===== config.mk =====
export PLATFORM = ihp-sg13g2
export DESIGN_NAME = fetch_stage
export DESIGN_NICKNAME = d
export VERILOG_FILES = /design/src/rtl/fetch_stage.sv
export SDC_FILE = /design/constraint.sdc
export NUM_CORES = 1
export LEC_CHECK = 0
export BUFFER_PORTS_ARGS = -buffer_cell sg13g2_buf_4
export CORE_AREA = 20 20 207 210
export DETAILED_ROUTE_END_ITERATION = 10
export DIE_AREA = 0 0 227 230
export GPL_ROUTABILITY_DRIVEN = 1
export PLACE_DENSITY = 0.74
export SYNTH_ARGS = -nofsm -noshare
export SYNTH_HDL_FRONTEND = slang
export SYNTH_SLANG_ARGS = --single-unit
export TNS_END_PERCENT = 50

===== constraint.sdc =====
create_clock -name clk -period 3.25 [get_ports clk]
set_input_delay 0.4875 -clock clk [delete_from_list [all_inputs] [get_ports clk]]
set_output_delay 0.4875 -clock clk [all_outputs]
set_load 0.02 [all_outputs]

===== src/rtl/fetch_stage.sv =====
// Instruction-fetch stage and IF/ID pipeline register.
// Owns the fetch PC, keeps a single request outstanding to instruction
// memory, absorbs decode stalls and EX redirects.
// Optional build macro FETCH_PERF_CNT_EN adds perf_fetched/perf_discarded.
//
// state | meaning
// ------+-----------------------------------------------------------
// IDLE  | no request outstanding; issue a fetch of pc_f next edge
// WAIT  | request outstanding; response will be used
// HOLD  | response captured in hold_buf while decode is stalled
// DROP  | request outstanding but a redirect happened; discard response
module fetch_stage #(
  parameter logic [31:0] RESET_PC  = 32'h0000_0000,
  parameter logic [31:0] NOP_INSTR = 32'h0000_0013
) (
  input  logic        clk,
  input  logic        rst,
  output logic        imem_req,
  output logic [31:0] imem_addr,
  input  logic        imem_rvalid,
  input  logic [31:0] imem_rdata,
  input  logic        stall_d,
  input  logic        flush_d,
  input  logic        pc_src_e,
  input  logic [31:0] pc_target_e,
  output logic [31:0] instr_d,
  output logic [31:0] pc_d,
  output logic [31:0] pc_plus4_d,
  output logic        valid_d
`ifdef FETCH_PERF_CNT_EN
  ,
  output logic [31:0] perf_fetched,
  output logic [31:0] perf_discarded
`endif
);

  typedef enum logic [1:0] {IDLE, WAIT, HOLD, DROP} state_t;

  state_t      state, state_nxt;
  logic [31:0] pc_f, pc_f_nxt;
  logic [31:0] pc_f_plus4;
  logic [31:0] hold_buf, hold_buf_nxt;
  logic        req_nxt;
  logic [31:0] addr_nxt;
  logic        load;
  logic [31:0] load_instr;
  logic        discard;
  logic [31:0] target;

  // Redirect targets are word aligned; the low two bits are dropped.
  assign target     = pc_target_e & 32'hFFFF_FFFC;
  assign pc_f_plus4 = pc_f + 32'd4;

  // Next-state, request and load/discard decisions.
  always_comb begin
    state_nxt    = state;
    pc_f_nxt     = pc_f;
    hold_buf_nxt = hold_buf;
    req_nxt      = 1'b0;
    addr_nxt     = imem_addr;
    load         = 1'b0;
    load_instr   = hold_buf;
    discard      = 1'b0;
    case (state)
      IDLE: begin
        if (pc_src_e) begin
          pc_f_nxt = target;
        end else begin
          req_nxt   = 1'b1;
          addr_nxt  = pc_f;
          state_nxt = WAIT;
        end
      end
      WAIT: begin
        if (imem_rvalid) begin
          if (pc_src_e) begin
            discard   = 1'b1;
            pc_f_nxt  = target;
            state_nxt = IDLE;
          end else if (!stall_d) begin
            load       = 1'b1;
            load_instr = imem_rdata;
            state_nxt  = IDLE;
          end else begin
            hold_buf_nxt = imem_rdata;
            state_nxt    = HOLD;
          end
        end else if (pc_src_e) begin
          pc_f_nxt  = target;
          state_nxt = DROP;
        end
      end
      HOLD: begin
        if (pc_src_e) begin
          discard   = 1'b1;
          pc_f_nxt  = target;
          state_nxt = IDLE;
        end else if (!stall_d) begin
          load      = 1'b1;
          state_nxt = IDLE;
        end
      end
      DROP: begin
        if (pc_src_e) begin
          pc_f_nxt = target;
        end
        if (imem_rvalid) begin
          discard   = 1'b1;
          state_nxt = IDLE;
        end
      end
      default: state_nxt = IDLE;
    endcase
    // A delivered instruction always advances the fetch PC, even if a
    // flush wipes it out of IF/ID in the same cycle.
    if (load) begin
      pc_f_nxt = pc_f_plus4;
    end
  end

  // FSM, fetch PC, hold buffer and memory request registers.
  always_ff @(posedge clk) begin
    if (rst) begin
      state     <= IDLE;
      pc_f      <= RESET_PC;
      hold_buf  <= 32'd0;
      imem_req  <= 1'b0;
      imem_addr <= RESET_PC;
    end else begin
      state     <= state_nxt;
      pc_f      <= pc_f_nxt;
      hold_buf  <= hold_buf_nxt;
      imem_req  <= req_nxt;
      imem_addr <= addr_nxt;
    end
  end

  // IF/ID register: flush beats stall beats load; otherwise a bubble.
  // pc_d/pc_plus4_d only change on a real load.
  always_ff @(posedge clk) begin
    if (rst) begin
      instr_d    <= NOP_INSTR;
      pc_d       <= 32'd0;
      pc_plus4_d <= 32'd0;
      valid_d    <= 1'b0;
    end else if (flush_d) begin
      instr_d <= NOP_INSTR;
      valid_d <= 1'b0;
    end else if (stall_d) begin
      instr_d <= instr_d;
      valid_d <= valid_d;
    end else if (load) begin
      instr_d    <= load_instr;
      pc_d       <= pc_f;
      pc_plus4_d <= pc_f_plus4;
      valid_d    <= 1'b1;
    end else begin
      instr_d <= NOP_INSTR;
      valid_d <= 1'b0;
    end
  end

`ifdef FETCH_PERF_CNT_EN
  // Event counters; a load overridden by flush is not counted as fetched.
  always_ff @(posedge clk) begin
    if (rst) begin
      perf_fetched   <= 32'd0;
      perf_discarded <= 32'd0;
    end else begin
      if (load && !flush_d) begin
        perf_fetched <= perf_fetched + 32'd1;
      end
      if (discard) begin
        perf_discarded <= perf_discarded + 32'd1;
      end
    end
  end
`endif

endmodule


Yosys cells after proc, flatten, opt, wreduce, memory -nomap -nowiden. Cells that the tools add are included.

Logic and storage cells: 52. Output and inout bits: 130. Bits in registers: 196. Input port bits: 70.

Equal/unequal tests: 8. Reductions and logical operators: 8. Mux-type cells: 22. Add/subtract/negate cells: 1. Bitwise logic cells: 4.

Operators with widths (number): $mux W32 (7); $add A32 B3 Y32 const B (1); $mux W2 (8); $pmux W2 S4 (1); $reduce_and A4 Y1 (2); $ne A3 B3 Y1 const B (2); $mux W1 (5); $eq A2 B2 Y1 const B (2); $ne A2 B2 Y1 const B (2); $not A1 Y1 (4); $reduce_or A2 Y1 (2); $reduce_or A4 Y1 (1); $ne A3 B1 Y1 const B (1); $reduce_and A3 Y1 (1); $eq A2 B1 Y1 const B (1); $logic_not A2 Y1 (1); $pmux W1 S2 (1); $reduce_and A2 Y1 (1).

Longest topological paths before layout. Gate-level depths: netlist (run 1).

Word-level depth: 5. Depth in mapped cells: 10. Gate-level depth less buffers: 5.

Worst setup path after synthesis (run 1). Ideal clock, no wire load.

Path kind: input to register. Start point: input port pc_src_e. End point: register instr_d[11]. Library setup time: 0.124 ns. Required time: 3.126 ns. Cell stages on the path: 8. Arrival: 1.371 ns. Path buffers: 3. Slack: 1.756 ns. Path through: buf_8 nor2_1 and3_1 buf_1 buf_1 mux2_1 a22oi_1 nor2_1.

Word-level cells in the longest chain between the ends: 4. Elaborated cells on any way between the ends: 7. Those cells by class: mux: 7.

Ends and longest elaborated chain: from (decl) (RTL line 24) `input logic pc_src_e,`; $mux W1 / $mux W32 (equally long branches) (RTL line 76) `if (pc_src_e) begin`; $mux W1 / $mux W32 (equally long branches) (RTL line 75) `if (imem_rvalid) begin`; $pmux W1 S2 / $mux W32 (equally long branches) (RTL line 64) `case (state)`; $mux W32 (*) (RTL line 152) `end else if (load) begin`; to (signal assigned) (RTL line 150) `instr_d <= instr_d;`; to (signal assigned) (RTL line 153) `instr_d <= load_instr;`; to (decl) (RTL line 26) `output logic [31:0] instr_d,`.

Every way passes the cells marked *; elsewhere a longest branch is shown, timed or not. A chain may end at the register's enable or synchronous reset.

Final worst setup path (run 1).
Start point: register pc_f[2]. End point: register pc_f[20].

Word-level cells in the longest chain between the ends: 2.

Ends and longest elaborated chain: from (decl) (RTL line 40) `logic [31:0] pc_f, pc_f_nxt;`; from (signal assigned) (RTL line 131) `pc_f <= pc_f_nxt;`; $add A32 B3 Y32 (RTL line 52) `assign pc_f_plus4 = pc_f + 32'd4;`; $mux W32 (RTL line 116) `if (load) begin`.

No other way between the ends.

==> flow_metrics.tcl, run 1 <==
set metrics [dict create \
    outcome "finished, violations left" \
    violations "fanout limit" \
    initial_utilization_pct 49.5 \
    peakVddDrop_mv 4.85 \
    n_antenna_cell 0 \
    r2r_end "pc_f[20]" \
    wl_per_cell_um 25.1 \
    track_usage_pct 9.01 \
    numCtsBuffers 49 \
    vias_per_cell 5.36 \
    crit_fanout 8 \
    grt_overflow 0 \
    ys.flop_type "dfrbpq_1" \
    h-tree-depth 5 \
    nWellTaps 0 \
    drc_errors 0 \
    syn-cell-area_um2 17100 \
    routed-via-count 7534 \
    reg2reg_depth 7 \
    tightest_slew_ns 0.414 \
    max_slew_margin_pct 83.5 \
    wl_um 35300 \
    synth-seq-area-share_pct 53.8 \
    first_global_vias 7894 \
    grt_max_degree 17 \
    yosys_warnings 1 \
    synth_cells 987 \
    synth_area_leaders "dfrbpq_1, nand2_1, a21oi_1" \
    fin_nets 1474 \
    place_ws_ns 1.06 \
    fin_ws_ns 1.39 \
    cts_hold_buffers 0 \
    synthTopCellsByCount "nand2_1, dfrbpq_1, a21oi_1" \
    grt_first_pass_wirelength_um 54200 \
    antenna_found_initial 0 \
    fin_worst_hold_slack_ns 0.282 \
    critPathLaunchType "register" \
    p_per_area_nw_per_um2 259 \
    dieHeight_um 230 \
    synth_seq_cells 188 \
    core_area_um2 34600 \
    postLayoutCellArea_um2 22100 \
    finalHoldViolCount 0 \
    hpwl_um 28100 \
    cts.sinks 188 \
    hold_class "input pin to register" \
    r2r-start "pc_f[2]" \
    gp_congestion 0.540 \
    crit_required_ns 3.49 \
    p_leak_nw 926 \
    yosysTopAreaCell "dfrbpq_1" \
    max_stage_delay_ns 0.35 \
    drv_slew 0 \
    synth.top_cell.area_share_pct 53.8 \
    worst_path_max_delay_cell "nor4_2" \
    syn2layout_area_growth_pct 29.0 \
    avgSynthCellArea_um2 17.3 \
    die_width_um 227 \
    critical_path.endpoint "pc_f[20]" \
    dieArea_um2 52200 \
    fin_util_pct 63.8 \
    drt_first_pass_iters 4 \
    placed_area_um2 20600 \
    nFillCells 1739 \
    final.min_clock_period_ns 1.86 \
    postCtsSetupBuffers 0 \
    fin_tns_setup_ns 0 \
    worstPathCellList "buf_1 -> nand4_1 -> nor4_2 -> buf_1 -> nand4_1 -> xor2_1 -> a21oi_1" \
    ios 200 \
    setup_viol 0 \
    crit_path_start "pc_f[2]" \
    crit_type "register to register" \
    rows 49 \
    maxCapViolCount 0 \
    fanout_violations 1 \
    end_kind "register" \
    ys_types 32 \
    clk_latency_ns 0.37 \
    cts_buffer_depth 3 \
    postRouteAntennaNets 0 \
    synth.most_common_cell "nand2_1" \
    drtIter0Drc 303 \
    r2r_setup_slack_ns 1.39 \
    multiInputGateArea_um2 6430 \
    register_area_um2 9210 \
    io_buffers 191 \
    worstPathArrival_ns 2.10 \
    clk_pin_slew_worst_paths_ns 0.03 \
    cts_root_buf "buf_8" \
    post_cts_resize_count 0 \
    cts_tree "done" \
    rsz0062_at_grt "false" \
    finalCritPeriodShare_pct 57.3 \
    finalClockSkew_ns 0.00686 \
    drive_gt1_share_pct 17.6 \
    fmax_mhz 537 \
]
[logic make-up (layout without fill, tap and decap cells)]
kind of cell	Yosys count	count (layout)	share of synthesized area, %
and+or+nand+nor	370	370	17.3
AOI/OAI and AO/OA	222	222	12.2
DFF	188	188	53.8
buffers and inverters	119	346	8.51
xor gates and xnor gates	51	51	4.33
muxes	35	35	3.71
other	2	194	0.0848
[how the worst min path moves through the flow]
stage | end | depth (start not counted) | startpoint
floorplan | hold_buf[10] | 2 | hold_buf[10]
global placement | hold_buf[20] | 2 | hold_buf[20]
detailed placement | hold_buf[23] | 2 | hold_buf[23]
CTS | imem_addr[29] | 2 | rst
global route | hold_buf[27] | 3 | imem_rdata[27]
finish | imem_addr[29] | 2 | rst
[per-stage QoR]
| stage | power (W) | cells |
|---|---|---|
| 3_3_place_gp | 0.00354 | 1353 |
| 4_1_cts | 0.00574 | 1406 |
| 5_1_grt | 0.00587 | 1406 |
| 3_5_place_dp | 0.00355 | 1353 |
| 6_report | 0.00571 | 1406 |
| 2_1_floorplan | 0.00346 | 1179 |
[state kept, by name, indices dropped and copies added (netlist names)]
signal,flops
state,2
pc_f,30
hold_buf,32
instr_d,32
imem_addr,30
pc_d,30
imem_req,1
pc_plus4_d,30
valid_d,1
[cell type report]
class                   count  area share [%]
inverters                   6           0.148
tie cells                 194            6.38
repair buffers            287            15.7
flip-flops and latches    188            41.7
multi-input cells         678            29.1
clock buffers              49            6.81
clock inverters             4          0.0986
[layer usage]
| metal | track usage (%) | wire length [µm] | up-vias |
|---|---|---|---|
| Metal1 | - | - | 4081 |
| Metal2 | 22.8 | 18800 | 3353 |
| Metal3 | 14.2 | 15900 | 98 |
| Metal4 | 0 | 575 | 2 |
| Metal5 | 0 | 6 | - |
[worst max-delay path, delay by kind of cell, from the launching register on]
family | cells | cell delay, ns
buffers and inverters | 2 | 0.41
AOI/OAI and AO/OA | 1 | 0.10
and+or+nand+nor | 3 | 0.86
xor gates and xnor gates | 1 | 0.13
DFF | 1 | 0.24
[where the power goes]
part / switching [W] / internal, W
logic: 0.000168 / 0.000123
registers: 0.0000384 / 0.00320
clock network: 0.000723 / 0.00146
total: 0.000929 / 0.00478
[cells in the final DEF, fill, tap and decap left out, types with 4 or more instances in the layout]
master    netlist  layout
xnor2_1        20      20
o21ai_1        46      46
buf_1          51      96
buf_8          22      33
inv_1           6      10
and2_1          8       8
buf_4           4     191
and3_1          4       4
dfrbpq_1      188     188
a22oi_1        29      29
nor3_2          5       5
a21oi_1       141     141
tielo           1       6
buf_16          4      16
nand2b_1        6       6
nand2_1       207     207
tiehi           1     188
nor2b_1         4       4
nand3_1        24      24
nand4_1        13      13
xor2_1         31      31
nor3_1         18      18
mux2_1         35      35
nor2_1         74      74
Note: power is estimated with default switching activity, not from simulation.
==> run 2: changes to the inputs <==
==> constraint.sdc (replaced) <==
create_clock -name clk -period 1.9 [get_ports clk]
set_input_delay 0.285 -clock clk [delete_from_list [all_inputs] [get_ports clk]]
set_output_delay 0.285 -clock clk [all_outputs]
set_load 0.02 [all_outputs]
==> flow_metrics.tcl, run 2 (same netlist as run 1, synthesis figures left out) <==
set metrics [dict create \
    max_stage_delay_ns 0.38 \
    n_antenna_cell 0 \
    path_common_cell "nand4_1" \
    drive_gt1_share_pct 18.4 \
    io_buffers 191 \
    wl_um 36100 \
    final_common_cell "nand2_1" \
    outcome "finished, violations left" \
    min_from "imem_rdata[10]" \
    dp_cells 1374 \
    finalCritPeriodShare_pct 86.9 \
    finalClockSkew_ns 0.00600 \
    crit_required_ns 2.15 \
    track_usage_pct 9.22 \
    postRouteAntennaNets 0 \
    crit_type "register to register" \
    post_cts_resize_count 0 \
    first_global_vias 8022 \
    fmax_mhz 606 \
    grt_first_pass_wirelength_um 55200 \
    hpwl_um 28800 \
    nWellTaps 0 \
    final_cell_mix "nand2_1, buf_4, dfrbpq_1, tiehi, a21oi_1" \
    wl_per_cell_um 25.3 \
    cts_tree "done" \
    postCtsSetupBuffers 0 \
    drc_errors 0 \
    r2r-start "pc_f[3]" \
    worstPathCellList "nand4_1 -> nor4_2 -> buf_1 -> nand4_1 -> xor2_1 -> a21oi_1" \
    cp.buffers_inverters 1 \
    peakVddDrop_mv 7.97 \
    worstPathArrival_ns 1.90 \
    h-tree-depth 5 \
    crit_path_start "pc_f[3]" \
    finalHoldViolCount 0 \
    grt_max_degree 17 \
    setup_viol 0 \
    end_kind "register" \
    drt_first_pass_iters 4 \
    hold_class "input pin to register" \
    final.min_clock_period_ns 1.65 \
    vias_per_cell 5.35 \
    critical_path.top_delay_family "simple AND/OR/NAND/NOR gates" \
    ios 200 \
    clk_pin_slew_worst_paths_ns 0.03 \
    crit_fanout 8 \
    dieHeight_um 230 \
    worst_path_max_delay_cell "nor4_2" \
    grt_overflow 0 \
    gp_congestion 0.540 \
    maxCapViolCount 0 \
    cts_root_buf "buf_8" \
    final_cell_count_no_fill 1427 \
    cts_buffer_depth 3 \
    routed-via-count 7633 \
    fin_tns_setup_ns 0 \
    fin_nets 1495 \
    fanout_violations 1 \
    clk_latency_ns 0.38 \
    core_area_um2 34600 \
    antenna_found_initial 0 \
    drv_slew 0 \
    critPathLaunchType "register" \
    rows 49 \
    rsz0062_at_grt "false" \
    p_per_area_nw_per_um2 439 \
    nFillCells 1806 \
    drtIter0Drc 317 \
    reg_top3 "hold_buf: 32 flops, instr_d: 32 flops" \
    numCtsBuffers 49 \
    max_slew_margin_pct 81.7 \
    p_leak_nw 901 \
    syn2layout_area_growth_pct 30.2 \
    dieArea_um2 52200 \
    cts.sinks 188 \
    tightest_slew_ns 0.458 \
    die_width_um 227 \
    initial_utilization_pct 49.5 \
    cts_hold_buffers 0 \
    violations "fanout limit" \
]
-- run 2: changes by cell type in the layout (fill, tap and decap cells not counted), sizes merged --
cell and delta:
buf +21
-- run 2: layer usage --
layer	part of all wire [%]	vias to the layer above	global-route usage (%)	wire [µm]
Metal5	0	-	0	0
Metal4	2.3	0	0.172	825
Metal3	45	107	14.6	16100
Metal2	53	3401	23.2	19200
Metal1	-	4125	-	-
-- run 2: path summary, 6_finish.rpt --
check,to,slack [ns],cells past startpoint
max,pc_f[23],0.25,6
min,hold_buf[10],0.08,3
max reg2reg,pc_f[23],0.25,6
min reg2reg,hold_buf[5],0.29,2
-- run 2: cell type report --
class	count	area (µm²)	share of cell area [%]
flip-flops and latches	188	9210	41.3
multi-input cells	678	6430	28.9
repair buffers	308	3670	16.5
clock buffers	49	1500	6.75
tie cells	194	1410	6.32
inverters	6	32.7	0.147
clock inverters	4	21.8	0.0977
-- run 2: power breakdown --
| part | internal, W | switching (W) | total [W] |
|---|---|---|---|
| Sequential | 0.00547 | 0.0000666 | 0.00553 |
| Clock | 0.00251 | 0.00124 | 0.00374 |
| Combinational | 0.000215 | 0.000292 | 0.000507 |
-- run 2: metrics by stage --
| step | cell area (µm²) | setup slack [ns] | power [W] | hold slack (ns) | utilization [%] |
|---|---|---|---|---|---|
| floorplan | 18500 | 0.602 | 0.00592 | 0.277 | - |
| global placement | 20700 | 0.275 | 0.00607 | 0.285 | 60.0 |
| detailed placement | 20800 | 0.253 | 0.00608 | 0.290 | 60.0 |
| CTS | 22300 | 0.257 | 0.00982 | 0.0576 | 64.4 |
| global route | 22300 | 0.121 | 0.0100 | 0.0540 | 64.4 |
| finish | 22300 | 0.249 | 0.00978 | 0.0828 | 64.4 |
-- run 2: worst min-delay path, delay by kind of cell --
family / cells / cell delay (ns)
AOI/OAI and AO/OA: 1 / 0.04
and+or+nand+nor: 1 / 0.03
buffers and inverters: 1 / 0.06
==> run 3: changes to the inputs <==
--- a/config.mk
+++ b/config.mk
@@ -6,11 +6,11 @@
 export NUM_CORES = 1
 export LEC_CHECK = 0
 export BUFFER_PORTS_ARGS = -buffer_cell sg13g2_buf_4
-export CORE_AREA = 20 20 207 210
+export CORE_AREA = 20 20 217 200
 export DETAILED_ROUTE_END_ITERATION = 10
-export DIE_AREA = 0 0 227 230
+export DIE_AREA = 0 0 237 220
 export GPL_ROUTABILITY_DRIVEN = 1
-export PLACE_DENSITY = 0.74
+export PLACE_DENSITY = 0.8
 export SYNTH_ARGS = -nofsm -noshare
 export SYNTH_HDL_FRONTEND = slang
 export SYNTH_SLANG_ARGS = --single-unit
==> flow_metrics.tcl, run 3 (same netlist as run 1, synthesis figures left out) <==
set metrics [dict create \
    drt_first_pass_iters 5 \
    crit_required_ns 2.15 \
    fmax_mhz 602 \
    fin_tns_setup_ns 0 \
    first_global_vias 7977 \
    cts_buffer_depth 3 \
    worstPathArrival_ns 1.91 \
    clk_latency_ns 0.38 \
    final_cell_mix "nand2_1, buf_4, dfrbpq_1, tiehi, a21oi_1" \
    final_common_cell "nand2_1" \
    io_buffers 191 \
    fin_util_pct 65.3 \
    violations "fanout limit" \
    critical_path.top_delay_family "simple AND/OR/NAND/NOR gates" \
    postCtsSetupBuffers 0 \
    cts_tree "done" \
    fin_worst_hold_slack_ns 0.0825 \
    syn2layout_area_growth_pct 30.5 \
    grt_overflow 0 \
    drc_errors 0 \
    finalCritPeriodShare_pct 87.4 \
    grt_max_degree 17 \
    rsz0062_at_grt "false" \
    wl_per_cell_um 25.4 \
    fin_nets 1502 \
    hold_class "input pin to register" \
    routed-via-count 7627 \
    finalHoldViolCount 0 \
    place_ws_ns 0.240 \
    fanout_violations 1 \
    crit_fanout 7 \
    post_cts_resize_count 0 \
    cp.buffers_inverters 1 \
    worstPathCellList "nand4_1 -> nor4_2 -> buf_1 -> nand3_1 -> a221oi_1 -> nor3_1" \
    antenna_found_initial 0 \
    nWellTaps 0 \
    worst_path_max_delay_cell "nor4_2" \
    peakVddDrop_mv 15.4 \
    ios 200 \
    crit_type "register to register" \
    grt_first_pass_wirelength_um 55600 \
    max_slew_margin_pct 83.3 \
    end_kind "register" \
    finalClockSkew_ns 0.0117 \
    outcome "finished, violations left" \
    track_usage_pct 9.26 \
    maxCapViolCount 0 \
    drtIter0Drc 308 \
    p_per_area_nw_per_um2 438 \
    rows 46 \
    postRouteAntennaNets 0 \
    die_width_um 237 \
    critPathLaunchType "register" \
    vias_per_cell 5.32 \
    drive_gt1_share_pct 18.2 \
    cts.sinks 188 \
    clk_pin_slew_worst_paths_ns 0.03 \
    drv_slew 0 \
    cts_root_buf "buf_8" \
    dieArea_um2 52100 \
    gp_congestion 0.542 \
    dieHeight_um 220 \
    tightest_slew_ns 0.419 \
    totalPowerFinal_w 0.00979 \
    p_leak_nw 881 \
    hpwl_um 29100 \
    cts_hold_buffers 0 \
    fin_ws_ns 0.240 \
    final.min_clock_period_ns 1.66 \
    nFillCells 1729 \
    n_antenna_cell 0 \
    core_area_um2 34200 \
    wl_um 36500 \
    numCtsBuffers 49 \
    max_stage_delay_ns 0.44 \
    h-tree-depth 5 \
    setup_viol 0 \
    initial_utilization_pct 50.0 \
    reg_top3 "hold_buf: 32 flops, instr_d: 32 flops" \
]
run 3: cell types whose count changed in the layout (fill, tap and decap cells not counted), sizes merged:
cell / change
buf: +7
run 3: final timing paths:
check,from,end,slack [ns],depth (start not counted)
setup / recovery,pc_f[10],pc_f[28],0.24,6
hold / removal,imem_rdata[25],hold_buf[25],0.08,3
setup reg to reg,pc_f[10],pc_f[28],0.24,6
hold reg to reg,hold_buf[25],hold_buf[25],0.30,2
run 3: metrics by stage:
step | area [µm²] | std cells
2_1_floorplan | 18500 | 1179
3_3_place_gp | 20800 | 1381
3_5_place_dp | 20800 | 1381
4_1_cts | 22300 | 1434
5_1_grt | 22300 | 1434
6_report | 22300 | 1434
run 3: worst register-to-register path: cells and delay by family (launching register included):
| family | cells | stage delay, ns |
|---|---|---|
| flip-flops | 1 | 0.25 |
| AO/OA/AOI/OAI | 1 | 0.18 |
| buffers and inverters | 1 | 0.21 |
| AND/OR/NAND/NOR | 4 | 0.92 |
run 3: final cells by class:
type | count | area (µm²) | share of cell area (%)
Sequential cell | 188 | 9210 | 41.2
Clock buffer | 49 | 1500 | 6.73
Clock inverter | 4 | 21.8 | 0.0975
Multi-Input combinational cell | 678 | 6430 | 28.8
Inverter | 6 | 32.7 | 0.146
Tie cell | 194 | 1410 | 6.30
Timing Repair Buffer | 315 | 3730 | 16.7
run 3: metal layers:
layer	track usage (%)	wire length, µm	part of all wire (%)
Metal5	0	0	0
Metal4	0.125	872	2.4
Metal3	14.9	16200	44
Metal2	22.8	19400	53
run 3: power breakdown:
group	internal, W	switching (W)
clock network	0.00250	0.00124
registers	0.00547	0.0000642
logic	0.000218	0.000293
total	0.00819	0.00160
